<file path="src/rtl/mux_scan_ctrl_if.sv">
// Bundle between the scan sequencer and its environment: scan control
// inputs, the mux select/enable it drives, the sampled mux output it reads
// back, and the scan status/result.
interface mux_scan_ctrl_if #(
  parameter int unsigned NUM_CH  = 7,
  parameter int unsigned DWELL_W = 4
);
  logic               start_in;
  logic               stop_in;
  logic               cont_in;
  logic [NUM_CH-1:0]  ch_mask_in;
  logic [DWELL_W-1:0] dwell_in;
  logic               mux_sample_in;
  logic [2:0]         sel_out;
  logic               en_out;
  logic               busy_out;
  logic               done_out;
  logic [NUM_CH-1:0]  result_out;

  modport master (
    output start_in, stop_in, cont_in, ch_mask_in, dwell_in, mux_sample_in,
    input  sel_out, en_out, busy_out, done_out, result_out
  );

  modport slave (
    input  start_in, stop_in, cont_in, ch_mask_in, dwell_in, mux_sample_in,
    output sel_out, en_out, busy_out, done_out, result_out
  );
endinterface

</file>
<file path="src/rtl/mux_scan_ctrl.sv">
// Scan sequencer for the 7:1 mux stage. Steps sel/en through the enabled
// channels, waits dwell+1 settle cycles on each, samples the mux output for
// one cycle and assembles one result bit per channel.
module mux_scan_ctrl #(
  parameter int unsigned NUM_CH  = 7,
  parameter int unsigned DWELL_W = 4
) (
  input logic               clk_in,
  input logic               rst_in,
  mux_scan_ctrl_if.slave    bus
);

  typedef enum logic [1:0] {IDLE, SETTLE, SAMPLE} state_t;

  state_t             state_q, state_d;
  logic [2:0]         ch_q, ch_d;
  logic [DWELL_W-1:0] cnt_q, cnt_d;
  logic [NUM_CH-1:0]  shadow_q, shadow_d;
  logic [NUM_CH-1:0]  result_q, result_d;
  logic               done_q, done_d;
  logic [NUM_CH-1:0]  mask_q, mask_d;
  logic [DWELL_W-1:0] dwell_q, dwell_d;
  logic               cont_q, cont_d;

  logic [NUM_CH-1:0]  merged;
  logic [3:0]         found;

  // Lowest set mask bit at index >= lo; returns {valid, index}.
  function automatic logic [3:0] find_set(input logic [NUM_CH-1:0] m,
                                          input logic [3:0]        lo);
    logic [3:0] r;
    r = '0;
    for (int unsigned i = NUM_CH; i > 0; i--) begin
      if (m[i-1] && (4'(i - 1) >= lo)) r = {1'b1, 3'(i - 1)};
    end
    return r;
  endfunction

  // Shadow result with the bit of the channel currently being sampled.
  always_comb begin
    merged = shadow_q;
    for (int unsigned i = 0; i < NUM_CH; i++) begin
      if (3'(i) == ch_q) merged[i] = bus.mux_sample_in;
    end
  end

  // Next-state and datapath updates; stop_in overrides everything while busy.
  always_comb begin
    state_d  = state_q;
    ch_d     = ch_q;
    cnt_d    = cnt_q;
    shadow_d = shadow_q;
    result_d = result_q;
    done_d   = 1'b0;
    mask_d   = mask_q;
    dwell_d  = dwell_q;
    cont_d   = cont_q;
    found    = '0;
    case (state_q)
      IDLE: begin
        if (bus.start_in && !bus.stop_in) begin
          if (bus.ch_mask_in != '0) begin
            found    = find_set(bus.ch_mask_in, 4'd0);
            mask_d   = bus.ch_mask_in;
            dwell_d  = bus.dwell_in;
            cont_d   = bus.cont_in;
            shadow_d = '0;
            ch_d     = found[2:0];
            cnt_d    = bus.dwell_in;
            state_d  = SETTLE;
          end else begin
            result_d = '0;
            done_d   = 1'b1;
          end
        end
      end
      SETTLE: begin
        if (bus.stop_in)       state_d = IDLE;
        else if (cnt_q == '0)  state_d = SAMPLE;
        else                   cnt_d   = cnt_q - 1'b1;
      end
      SAMPLE: begin
        if (bus.stop_in) begin
          state_d = IDLE;
        end else begin
          shadow_d = merged;
          found    = find_set(mask_q, {1'b0, ch_q} + 4'd1);
          if (found[3]) begin
            ch_d    = found[2:0];
            cnt_d   = dwell_q;
            state_d = SETTLE;
          end else begin
            result_d = merged;
            done_d   = 1'b1;
            if (cont_q) begin
              found    = find_set(mask_q, 4'd0);
              shadow_d = '0;
              ch_d     = found[2:0];
              cnt_d    = dwell_q;
              state_d  = SETTLE;
            end else begin
              state_d = IDLE;
            end
          end
        end
      end
      default: state_d = IDLE;
    endcase
  end

  // State and datapath registers.
  always_ff @(posedge clk_in or posedge rst_in) begin
    if (rst_in) begin
      state_q  <= IDLE;
      ch_q     <= '0;
      cnt_q    <= '0;
      shadow_q <= '0;
      result_q <= '0;
      done_q   <= 1'b0;
      mask_q   <= '0;
      dwell_q  <= '0;
      cont_q   <= 1'b0;
    end else begin
      state_q  <= state_d;
      ch_q     <= ch_d;
      cnt_q    <= cnt_d;
      shadow_q <= shadow_d;
      result_q <= result_d;
      done_q   <= done_d;
      mask_q   <= mask_d;
      dwell_q  <= dwell_d;
      cont_q   <= cont_d;
    end
  end

  // Select parks at 3'b111 whenever the mux is disabled.
  assign bus.sel_out    = (state_q == IDLE) ? 3'b111 : ch_q;
  assign bus.en_out     = (state_q != IDLE);
  assign bus.busy_out   = (state_q != IDLE);
  assign bus.done_out   = done_q;
  assign bus.result_out = result_q;

endmodule
</file>
<file path="src/flat_wrapper.sv">
// flat-port wrapper written by rule: the top's interface ports become plain ports
module mux_scan_ctrl_flat 
#(
  parameter int unsigned NUM_CH  = 7,
  parameter int unsigned DWELL_W = 4
)
  (clk_in, rst_in, bus_start_in, bus_stop_in, bus_cont_in, bus_ch_mask_in, bus_dwell_in, bus_mux_sample_in, bus_sel_out, bus_en_out, bus_busy_out, bus_done_out, bus_result_out);
  mux_scan_ctrl_if #(.NUM_CH(NUM_CH), .DWELL_W(DWELL_W)) bus_i ();
  input logic clk_in;
  input logic rst_in;
  input wire logic [$bits(bus_i.start_in)-1:0] bus_start_in;
  input wire logic [$bits(bus_i.stop_in)-1:0] bus_stop_in;
  input wire logic [$bits(bus_i.cont_in)-1:0] bus_cont_in;
  input wire logic [$bits(bus_i.ch_mask_in)-1:0] bus_ch_mask_in;
  input wire logic [$bits(bus_i.dwell_in)-1:0] bus_dwell_in;
  input wire logic [$bits(bus_i.mux_sample_in)-1:0] bus_mux_sample_in;
  output wire logic [$bits(bus_i.sel_out)-1:0] bus_sel_out;
  output wire logic [$bits(bus_i.en_out)-1:0] bus_en_out;
  output wire logic [$bits(bus_i.busy_out)-1:0] bus_busy_out;
  output wire logic [$bits(bus_i.done_out)-1:0] bus_done_out;
  output wire logic [$bits(bus_i.result_out)-1:0] bus_result_out;
  assign bus_i.start_in = bus_start_in;
  assign bus_i.stop_in = bus_stop_in;
  assign bus_i.cont_in = bus_cont_in;
  assign bus_i.ch_mask_in = bus_ch_mask_in;
  assign bus_i.dwell_in = bus_dwell_in;
  assign bus_i.mux_sample_in = bus_mux_sample_in;
  assign bus_sel_out = bus_i.sel_out;
  assign bus_en_out = bus_i.en_out;
  assign bus_busy_out = bus_i.busy_out;
  assign bus_done_out = bus_i.done_out;
  assign bus_result_out = bus_i.result_out;
  mux_scan_ctrl #(.NUM_CH(NUM_CH), .DWELL_W(DWELL_W)) u_core (.clk_in(clk_in), .rst_in(rst_in), .bus(bus_i));
endmodule
</file>
<file path="config.mk">
export PLATFORM = asap7
export DESIGN_NAME = mux_scan_ctrl_flat
export DESIGN_NICKNAME = d
export VERILOG_FILES = /design/src/rtl/mux_scan_ctrl_if.sv /design/src/rtl/mux_scan_ctrl.sv /design/src/flat_wrapper.sv
export SDC_FILE = /design/constraint.sdc
export NUM_CORES = 1
export LEC_CHECK = 0
export ABC_AREA = 1
export BUFFER_PORTS_ARGS = -buffer_cell BUFx4_ASAP7_75t_R
export CORE_ASPECT_RATIO = 0.5
export CORE_MARGIN = 1
export CORE_UTILIZATION = 59
export CORNER = WC
export CTS_CLUSTER_DIAMETER = 10
export DETAILED_ROUTE_END_ITERATION = 12
export PLACE_DENSITY = 0.82
export SETUP_SLACK_MARGIN = 10.0
export SYNTH_ARGS = -nofsm -noshare
export SYNTH_HDL_FRONTEND = slang
export SYNTH_SLANG_ARGS = --single-unit
</file>
<file path="constraint.sdc">
# times in ps, capacitances in fF
create_clock -name clk_in -period 490 [get_ports clk_in]
set_input_delay 24.5 -clock clk_in [delete_from_list [all_inputs] [get_ports clk_in]]
set_output_delay 24.5 -clock clk_in [all_outputs]
set_load 10 [all_outputs]
</file>
==> metrics.cfg, run 1 <==
[routing]
drc_errors=0
dr_total_vias=2501
drtPass1Iterations=4
viasPerCell=6.30
wire_per_inst_um=1.56
wl_um=620
antenna_left=0
drt_iter0_markers=50

[pwr]
comb_power_share_pct=60.7
power_frac_seq_pct=30.3
peakVddDrop_mv=4.47
p_clk_share_pct=9.0
power_density_nw_per_um2=9060
switching_share_pct=48.5
power_w=0.000385
p_int_w=0.000198
switching_power_w=0.000187
p_leak_nw=420

[grt]
grt_max_degree=37
grt_pass1_wl_um=1070
grt_pass1_vias=2408
gr-total-overflow=0
grt.total_usage_pct=8.40

[logic_synthesis]
ys_seq_area_share_pct=38.4
synthDistinctLibCells=32
syn-instance-count=274
syn_area_per_cell_um2=0.130
async_flop_share_pct=100
post-synth-top-count-cell=INVx1
synth.cell_area_um2=35.6
yosysWarnings=1
synth_flop_cell=DFFASRHQNx1
yosys-top-cells-area=DFFASRHQNx1 38%, OAI21x1 11%, NAND2x1 7.9%
yosysTopAreaCellShare_pct=38.4
ys_ff_latch=36
synth_top_area_cell=DFFASRHQNx1
synth_common_cells=44 x INVx1, 36 x DFFASRHQNx1, 33 x OAI21x1, 32 x NAND2x1, 31 x NOR2x1

[clocking]
cts.sinks=36
clockBufferDepth=2
cts_buffers=5
cts_tree=done
htree_levels=2
cts_resized=0
clkSlewWorstSetupHoldPaths_ps=30
clk_latency_ps=77
cts_root_buf=BUFx4

[min_path]
min_path_type=input pin to flop

[floorplanning]
core_region_area_um2=58.9
die_h_um=7.49
start_util_pct=60.4
chipWidth_um=13.0
io_pins=30
rows=20
dieArea_um2=97.2

[sta]
finalHoldViolations=0
maxSlewHeadroom_pct=24.3
rsz0062_at_grt=false
maxSlewViolCount=0
fin_tns_setup_ps=0
period_needed_ps=459
period_share_pct=93.7
fin_skew_ps=3.83
fmax_ghz=2.18
tightest_slew_ps=242
setup_viol=0
fin_ws_ps=31.0

[place]
gp_congestion=0.542
post-dp-hpwl_um=484
dp.cells=378
dpl_worst_slack_ps=18.3
buffer_ports.inserted=29

[cells_and_area]
fin_cells=397
fill_cells=330
n_antenna_cell=0
layout-drive-gt1-share_pct=25.5
syn2layout_area_growth_pct=19.6
finalNetCount=376

[critical_path]
worstPathMaxFanout=9
cp-end-kind=flop
arrival_ps=503
critPathLaunchType=flop
cp.required_ps=534
crit_type=flop to flop

[status]
status=finished, final reports clean

[run]
cap_viol_max_count=0

[layout make-up]
class                   instances  area, um2  share of cell area (%)
tie cells                      36       1.57                    3.70
multi-input cells             179       18.5                    43.6
well taps                      40       1.17                    2.74
clock buffers                   5      0.510                    1.20
flip-flops and latches         36       13.6                    32.1
repair buffers                 53       4.87                    11.5
inverters                      48       2.20                    5.18
[worst max-delay path, stage by stage, from the launching register on]
cell         delay [ps]
DFFASRHQNx1         130
AND2x4               52
NAND2x2              26
NOR2x2               29
NOR2x2               30
NAND3x1              27
OAI21x1              78
NAND2x1              35
OAI21x1              18
[final timing paths]
path | startpoint | end | slack [ps] | cells past startpoint
setup / recovery | u_core.ch_q[1] | u_core.cnt_q[3] | 31 | 8
setup reg to reg | u_core.ch_q[1] | u_core.cnt_q[3] | 31 | 8
hold / removal | bus_stop_in | u_core.state_q[1] | 12 | 3
min in group asynchronous | rst_in | u_core.shadow_q[5] | 18 | 2
hold reg to reg | u_core.bus.result_out[2] | u_core.bus.result_out[2] | 81 | 1
max in group asynchronous | rst_in | u_core.cnt_q[1] | 423 | 2
[power groups by stage]
stage / Combinational, W / Sequential (W) / Clock [W]
floorplan: 0.000204 / 0.000113 / 0
global placement: 0.000227 / 0.000119 / 0
detailed placement: 0.000229 / 0.000119 / 0
CTS: 0.000231 / 0.000118 / 0.0000347
global route: 0.000245 / 0.000119 / 0.0000369
finish: 0.000234 / 0.000117 / 0.0000345
[registers in the layout, indices dropped and copies added, names as in the netlist]
name / count
u_core.bus.done_out: 1
u_core.bus.result_out: 7
u_core.ch_q: 3
u_core.cnt_q: 4
u_core.cont_q: 1
u_core.dwell_q: 4
u_core.mask_q: 7
u_core.shadow_q: 7
u_core.state_q: 2
[through the flow]
step | hold slack (ps) | utilization, % | cell area (um2)
6_report | 11.9 | 72.2 | 42.5
5_1_grt | 8.97 | 72.2 | 42.5
4_1_cts | 9.93 | 71.7 | 42.2
3_5_place_dp | 73.5 | 69.3 | 40.8
3_3_place_gp | 73.0 | 69.3 | 40.8
2_1_floorplan | 35.1 | - | 37.1
[cells by family after synthesis]
logic type             share of synthesized area (%)
buffers and inverters                           9.35
XOR/XNOR                                       0.902
AND/OR/NAND/NOR                                 25.0
flip-flops                                      38.4
AO/OA/AOI/OAI                                   26.2
other                                          0.123
[repair_timing]
item,4_1_cts,5_1_grt
hold endpoints to repair,14,0
setup endpoints to repair,0,14
setup buffers,0,2
hold buffers,12,0
[layer usage]
| layer | wire (um) | GRT usage [%] | vias up |
|---|---|---|---|
| M7 | 0 | 0 | - |
| M3 | 298 | 16.1 | 102 |
| M2 | 257 | 20.3 | 1364 |
| M6 | 0 | 0 | 0 |
| M5 | 16 | 1.98 | 0 |
| M1 | - | - | 1015 |
| M4 | 48 | 2.83 | 20 |
[cells in the final DEF, fill, tap and decap left out, types with 6 or more instances in the layout]
cell type,count
INVx1,43
DFFASRHQNx1,36
TIEHIx1,36
BUFx4,34
OAI21x1,33
NAND2x1,32
NOR2x1,31
AO21x1,22
BUFx2,21
AND3x1,9
AOI21x1,7
OA211x2,7
AND2x2,6
OAI22x1,6
Power figures use the tool's default switching activity.
==> run 2: changes to the inputs <==
Settings changed: CELL_PAD_IN_SITES_DETAIL_PLACEMENT from default to 1, CELL_PAD_IN_SITES_GLOBAL_PLACEMENT from default to 2, CORE_ASPECT_RATIO 0.5 to default, CORE_UTILIZATION 59 to 39, PLACE_DENSITY 0.82 to default, PLACE_DENSITY_LB_ADDON from default to 0.1.
==> metrics.cfg, run 2 (synthesis gave the netlist of run 1 again) <==
[min_path]
min_path_type=input pin to flop

[floorplanning]
dieArea_um2=133  ; +37%
core_region_area_um2=89.8  ; +52%
chipWidth_um=11.5  ; -11%
rows=35  ; +75%
start_util_pct=39.6  ; -21 points
io_pins=30  ; unchanged
die_h_um=11.5  ; +54%

[critical_path]
critPathLaunchType=flop
arrival_ps=501  ; -2 ps
crit_type=flop to flop
worstPathMaxFanout=8  ; -1
cp-end-kind=flop
cp.required_ps=538  ; +4 ps

[routing]
drc_errors=0  ; unchanged
drtPass1Iterations=3  ; -1
viasPerCell=5.72  ; -9.2%
drt_iter0_markers=38  ; -24%
wl_um=737  ; +19%
antenna_left=0  ; unchanged
wire_per_inst_um=1.68  ; +7.3%
dr_total_vias=2518  ; +0.68%

[clocking]
clockBufferDepth=2  ; unchanged
cts_buffers=5  ; unchanged
clkSlewWorstSetupHoldPaths_ps=52  ; +22 ps
clk_latency_ps=79  ; +2 ps
cts.sinks=36  ; unchanged
cts_root_buf=BUFx2
cts_tree=done
htree_levels=2  ; unchanged

[cells_and_area]
final_common_cell=INVx1
fin_cells=440  ; +11%
n_antenna_cell=0  ; unchanged
layout_common_cells=43 x INVx1, 36 x DFFASRHQNx1, 36 x TIEHIx1
syn2layout_area_growth_pct=25.1
layout-drive-gt1-share_pct=28.1  ; +2.6 points
finalNetCount=386  ; +2.7%

[sta]
fmax_ghz=2.21  ; +1.3%
period_needed_ps=453  ; -5.75 ps
fin_skew_ps=7.83  ; +4.00 ps
period_share_pct=92.5  ; -1.2 points
tightest_slew_ps=248  ; +6.13 ps
finalHoldViolations=0  ; unchanged
maxSlewHeadroom_pct=22.4  ; -1.9 points
maxSlewViolCount=0  ; unchanged
rsz0062_at_grt=false
setup_viol=0  ; unchanged
fin_tns_setup_ps=0  ; unchanged

[grt]
grt_pass1_vias=2524  ; +4.8%
gr-total-overflow=0  ; unchanged
grt.total_usage_pct=7.09  ; -1.3 points
grt_pass1_wl_um=1230  ; +15%
grt_max_degree=37  ; unchanged

[place]
gp_congestion=0.538  ; -0.76%
post-dp-hpwl_um=575  ; +19%
buffer_ports.inserted=29  ; unchanged
dp.cells=411  ; +8.7%

[pwr]
power_density_nw_per_um2=9070  ; +0.16%
p_leak_nw=439  ; +4.6%
peakVddDrop_mv=2.91  ; -35%

[status]
status=finished, final reports clean

[run]
cap_viol_max_count=0  ; unchanged

-- run 2: cell count changes in the layout (fill, tap and decap cells not counted) --
cell and delta:
BUFx6f +1, INVx3 +1, BUFx3 +2, BUFx2 +12, BUFx8 +2, BUFx4 -5
-- run 2: routing by layer --
metal / vias up / share of wire, % / global-route usage [%] / wire length, um
M3: 64 / 53 / 15.2 / 391
M1: 1038 / - / - / -
M6: 0 / 0 / 0 / 0
M5: 0 / 1.6 / 1.45 / 12
M4: 16 / 5.0 / 2.11 / 37
M2: 1400 / 40 / 15.6 / 296
M7: - / 0 / 0 / 0
-- run 2: final timing paths --
path / start / slack, ps / to / cells past startpoint
setup reg to reg: u_core.ch_q[1] / 37 / u_core.bus.result_out[3] / 7
hold reg to reg: u_core.bus.result_out[6] / 80 / u_core.bus.result_out[6] / 1
hold / removal: bus_stop_in / 5 / u_core.state_q[1] / 3
max in group asynchronous: rst_in / 422 / u_core.dwell_q[0] / 2
min in group asynchronous: rst_in / 12 / u_core.bus.result_out[5] / 2
setup / recovery: u_core.ch_q[1] / 37 / u_core.bus.result_out[3] / 7
-- run 2: final cells by class --
cell class,count,area [um2]
Fill cell,655,45.3
Multi-Input combinational cell,179,18.5
Sequential cell,36,13.6
Timing Repair Buffer,63,5.70
Inverter,48,2.20
Tap cell,70,2.04
Tie cell,36,1.57
Clock buffer,7,0.714
Clock inverter,1,0.0729
-- run 2: stage by stage --
step	hold WS (ps)	setup slack [ps]	power, W	utilization, %	area [um2]
4_1_cts	0.400	23.0	0.000400	48.8	43.8
5_1_grt	0.248	13.9	0.000423	49.5	44.5
6_report	4.70	36.8	0.000404	49.5	44.5
3_3_place_gp	72.5	23.6	0.000353	46.8	42.0
2_1_floorplan	35.1	60.9	0.000317	-	37.1
3_5_place_dp	73.4	14.7	0.000355	46.8	42.0
-- run 2: worst max-delay path: stages (launching register included) --
cell and delay, ps:
DFFASRHQNx1 127, NOR2x1 55, OAI21x1 47, NOR2x2 33
NAND2x2 31, INVx1 25, AO21x1 73, OAI21x1 30
-- run 2: report_power, final --
part	leakage, nW	internal, W	switching, W	total [W]
clock	12.4	0.0000196	0.0000232	0.0000427
combinational	345	0.0000992	0.000146	0.000245
sequential	82.4	0.0000907	0.0000247	0.000116
-- run 2: timing repair --
action	4_1_cts	5_1_grt
setup buffers	1	4
endpoints found under the hold margin	14	4
hold buffers	12	4
gates resized for setup	0	0
endpoints found under the setup margin	3	10
pin swaps	1	1
==> run 3: changes to the inputs <==
Settings changed: CTS_CLUSTER_DIAMETER 10 to default, GPL_TIMING_DRIVEN from default to 0, TNS_END_PERCENT from default to 5.
==> metrics.cfg, run 3 (synthesis gave the netlist of run 1 again) <==
[status]
status=finished, final reports clean

[cells_and_area]
multi_input_area_um2=18.5  ; unchanged
final_common_cell=INVx1
finalInstanceArea_um2=45.0  ; +1.0%
seq_area_um2=13.6  ; unchanged
finalNetCount=385  ; -0.26%
fin_cells=439  ; -0.23%
syn2layout_area_growth_pct=26.4
n_antenna_cell=0  ; unchanged
layout-drive-gt1-share_pct=27.9  ; -0.19 points
layout_common_cells=43 x INVx1, 36 x DFFASRHQNx1, 36 x TIEHIx1
fill_cells=655  ; unchanged

[sta]
fin_skew_ps=7.75  ; -0.0827 ps
fin_tns_setup_ps=0  ; unchanged
finalHoldViolations=0  ; unchanged
rsz0062_at_grt=true
period_needed_ps=463  ; +10.1 ps
fmax_ghz=2.16  ; -2.2%
maxSlewViolCount=0  ; unchanged
setup_viol=0  ; unchanged
maxSlewHeadroom_pct=56.9  ; +35 points
worst_hold_slack_ps=5.35  ; +0.648 ps
tightest_slew_ps=138  ; -110 ps
period_share_pct=94.6  ; +2.1 points

[place]
dp.cells=410  ; -0.24%
post-dp-hpwl_um=572  ; -0.52%
dpl_cell_area_um2=42.5  ; +1.1%
gp_congestion=0.537  ; -0.24%
buffer_ports.inserted=29  ; unchanged

[clocking]
cts_tree=done
cts_buffers=5  ; unchanged
cts_resized=0  ; unchanged
clockBufferDepth=2  ; unchanged
cts.sinks=36  ; unchanged
cts_root_buf=BUFx2
htree_levels=2  ; unchanged
clkSlewWorstSetupHoldPaths_ps=57  ; +5 ps
clk_latency_ps=80  ; about the same

[routing]
dr_total_vias=2560  ; +1.7%
wire_per_inst_um=1.66  ; -0.72%
viasPerCell=5.83  ; +1.9%
drt_iter0_markers=52  ; +37%
drc_errors=0  ; unchanged
wl_um=730  ; -0.95%
drtPass1Iterations=3  ; unchanged
antenna_left=0  ; unchanged

[min_path]
whs_path_depth=3  ; unchanged
hold_start=bus_dwell_in[0]
hold_path_end=u_core.dwell_q[0]
min_path_type=input pin to flop

[floorplanning]
core_region_area_um2=89.8  ; unchanged
die_h_um=11.5  ; unchanged
chipWidth_um=11.5  ; unchanged
io_pins=30  ; unchanged
rows=35  ; unchanged
dieArea_um2=133  ; unchanged
start_util_pct=39.6  ; unchanged

[critical_path]
timing.rr.end=u_core.ch_q[1]
arrival_ps=512  ; +11 ps
cp.required_ps=539  ; about the same
regToRegStartpoint=u_core.state_q[1]
crit_type=flop to flop
critPathLaunchType=flop
worstPathMaxFanout=10  ; +2
r2r_slack_ps=27  ; -10 ps
rr_worst_depth=8  ; +1
cp-end-kind=flop

[run]
cap_viol_max_count=0  ; unchanged

[pwr]
peakVddDrop_mv=2.02  ; -30%
power_density_nw_per_um2=9020  ; -0.56%
p_leak_nw=453  ; +3.1%

[grt]
grt_max_degree=18  ; -51%
gr-total-overflow=0  ; unchanged
grt.total_usage_pct=7.05  ; -0.047 points
grt_pass1_vias=2512  ; -0.48%
grt_pass1_wl_um=1220  ; -0.49%

run 3: per-stage QoR:
stage,worst slack [ps],utilization (%),total power [W]
2_1_floorplan,60.9,-,0.000317
3_3_place_gp,27.4,46.9,0.000354
3_5_place_dp,20.1,47.3,0.000357
4_1_cts,12.3,49.6,0.000407
5_1_grt,6.14,50.1,0.000424
6_report,26.7,50.1,0.000406
run 3: layout make-up:
class	instances	area share [%]
Buffer	10	2.53
Clock buffer	7	1.72
Clock inverter	1	0.227
Inverter	48	4.90
Multi-Input combinational cell	179	41.2
Sequential cell	36	30.4
Tap cell	70	4.54
Tie cell	36	3.50
Timing Repair Buffer	52	11.0
run 3: worst max-delay path by stage:
| stage | start | end | slack (ps) | cells past startpoint |
|---|---|---|---|---|
| floorplan | u_core.state_q[1] | u_core.mask_q[6] | 61 | 6 |
| global placement | u_core.ch_q[0] | u_core.cnt_q[0] | 27 | 8 |
| detailed placement | u_core.ch_q[0] | u_core.cnt_q[0] | 20 | 8 |
| CTS | u_core.ch_q[0] | u_core.cnt_q[0] | 12 | 8 |
| global route | u_core.state_q[1] | u_core.ch_q[1] | 6 | 8 |
| finish | u_core.state_q[1] | u_core.ch_q[1] | 27 | 8 |
run 3: report_power, final:
group / total, W / leakage [nW] / switching [W] / internal (W)
combinational: 0.000244 / 356 / 0.000146 / 0.0000976
sequential: 0.000114 / 82.4 / 0.0000232 / 0.0000907
clock: 0.0000477 / 15.0 / 0.0000249 / 0.0000227
run 3: routing by layer:
metal	routed length [um]	track usage [%]	share of wire (%)	vias up
M1	-	-	-	1036
M2	297	15.7	41	1443
M3	384	14.9	53	66
M4	32	1.99	4.4	15
M5	15	1.57	2.1	0
M6	0	0	0	0
M7	0	0	0	-
run 3: critical path: stages (launching register included):
cell,delay (ps)
DFFASRHQNx1,148
INVx3,41
NAND2x2,46
INVx2,49
AND3x1,47
OA21x2,32
AND2x2,30
NOR2x1,18
OAI21x1,18
run 3: timing repair:
action | 4_1_cts | 5_1_grt
hold buffers | 16 | 4
hold endpoints to repair | 22 | 4
setup buffers | 0 | 1
endpoints found under the setup margin | 0 | 5
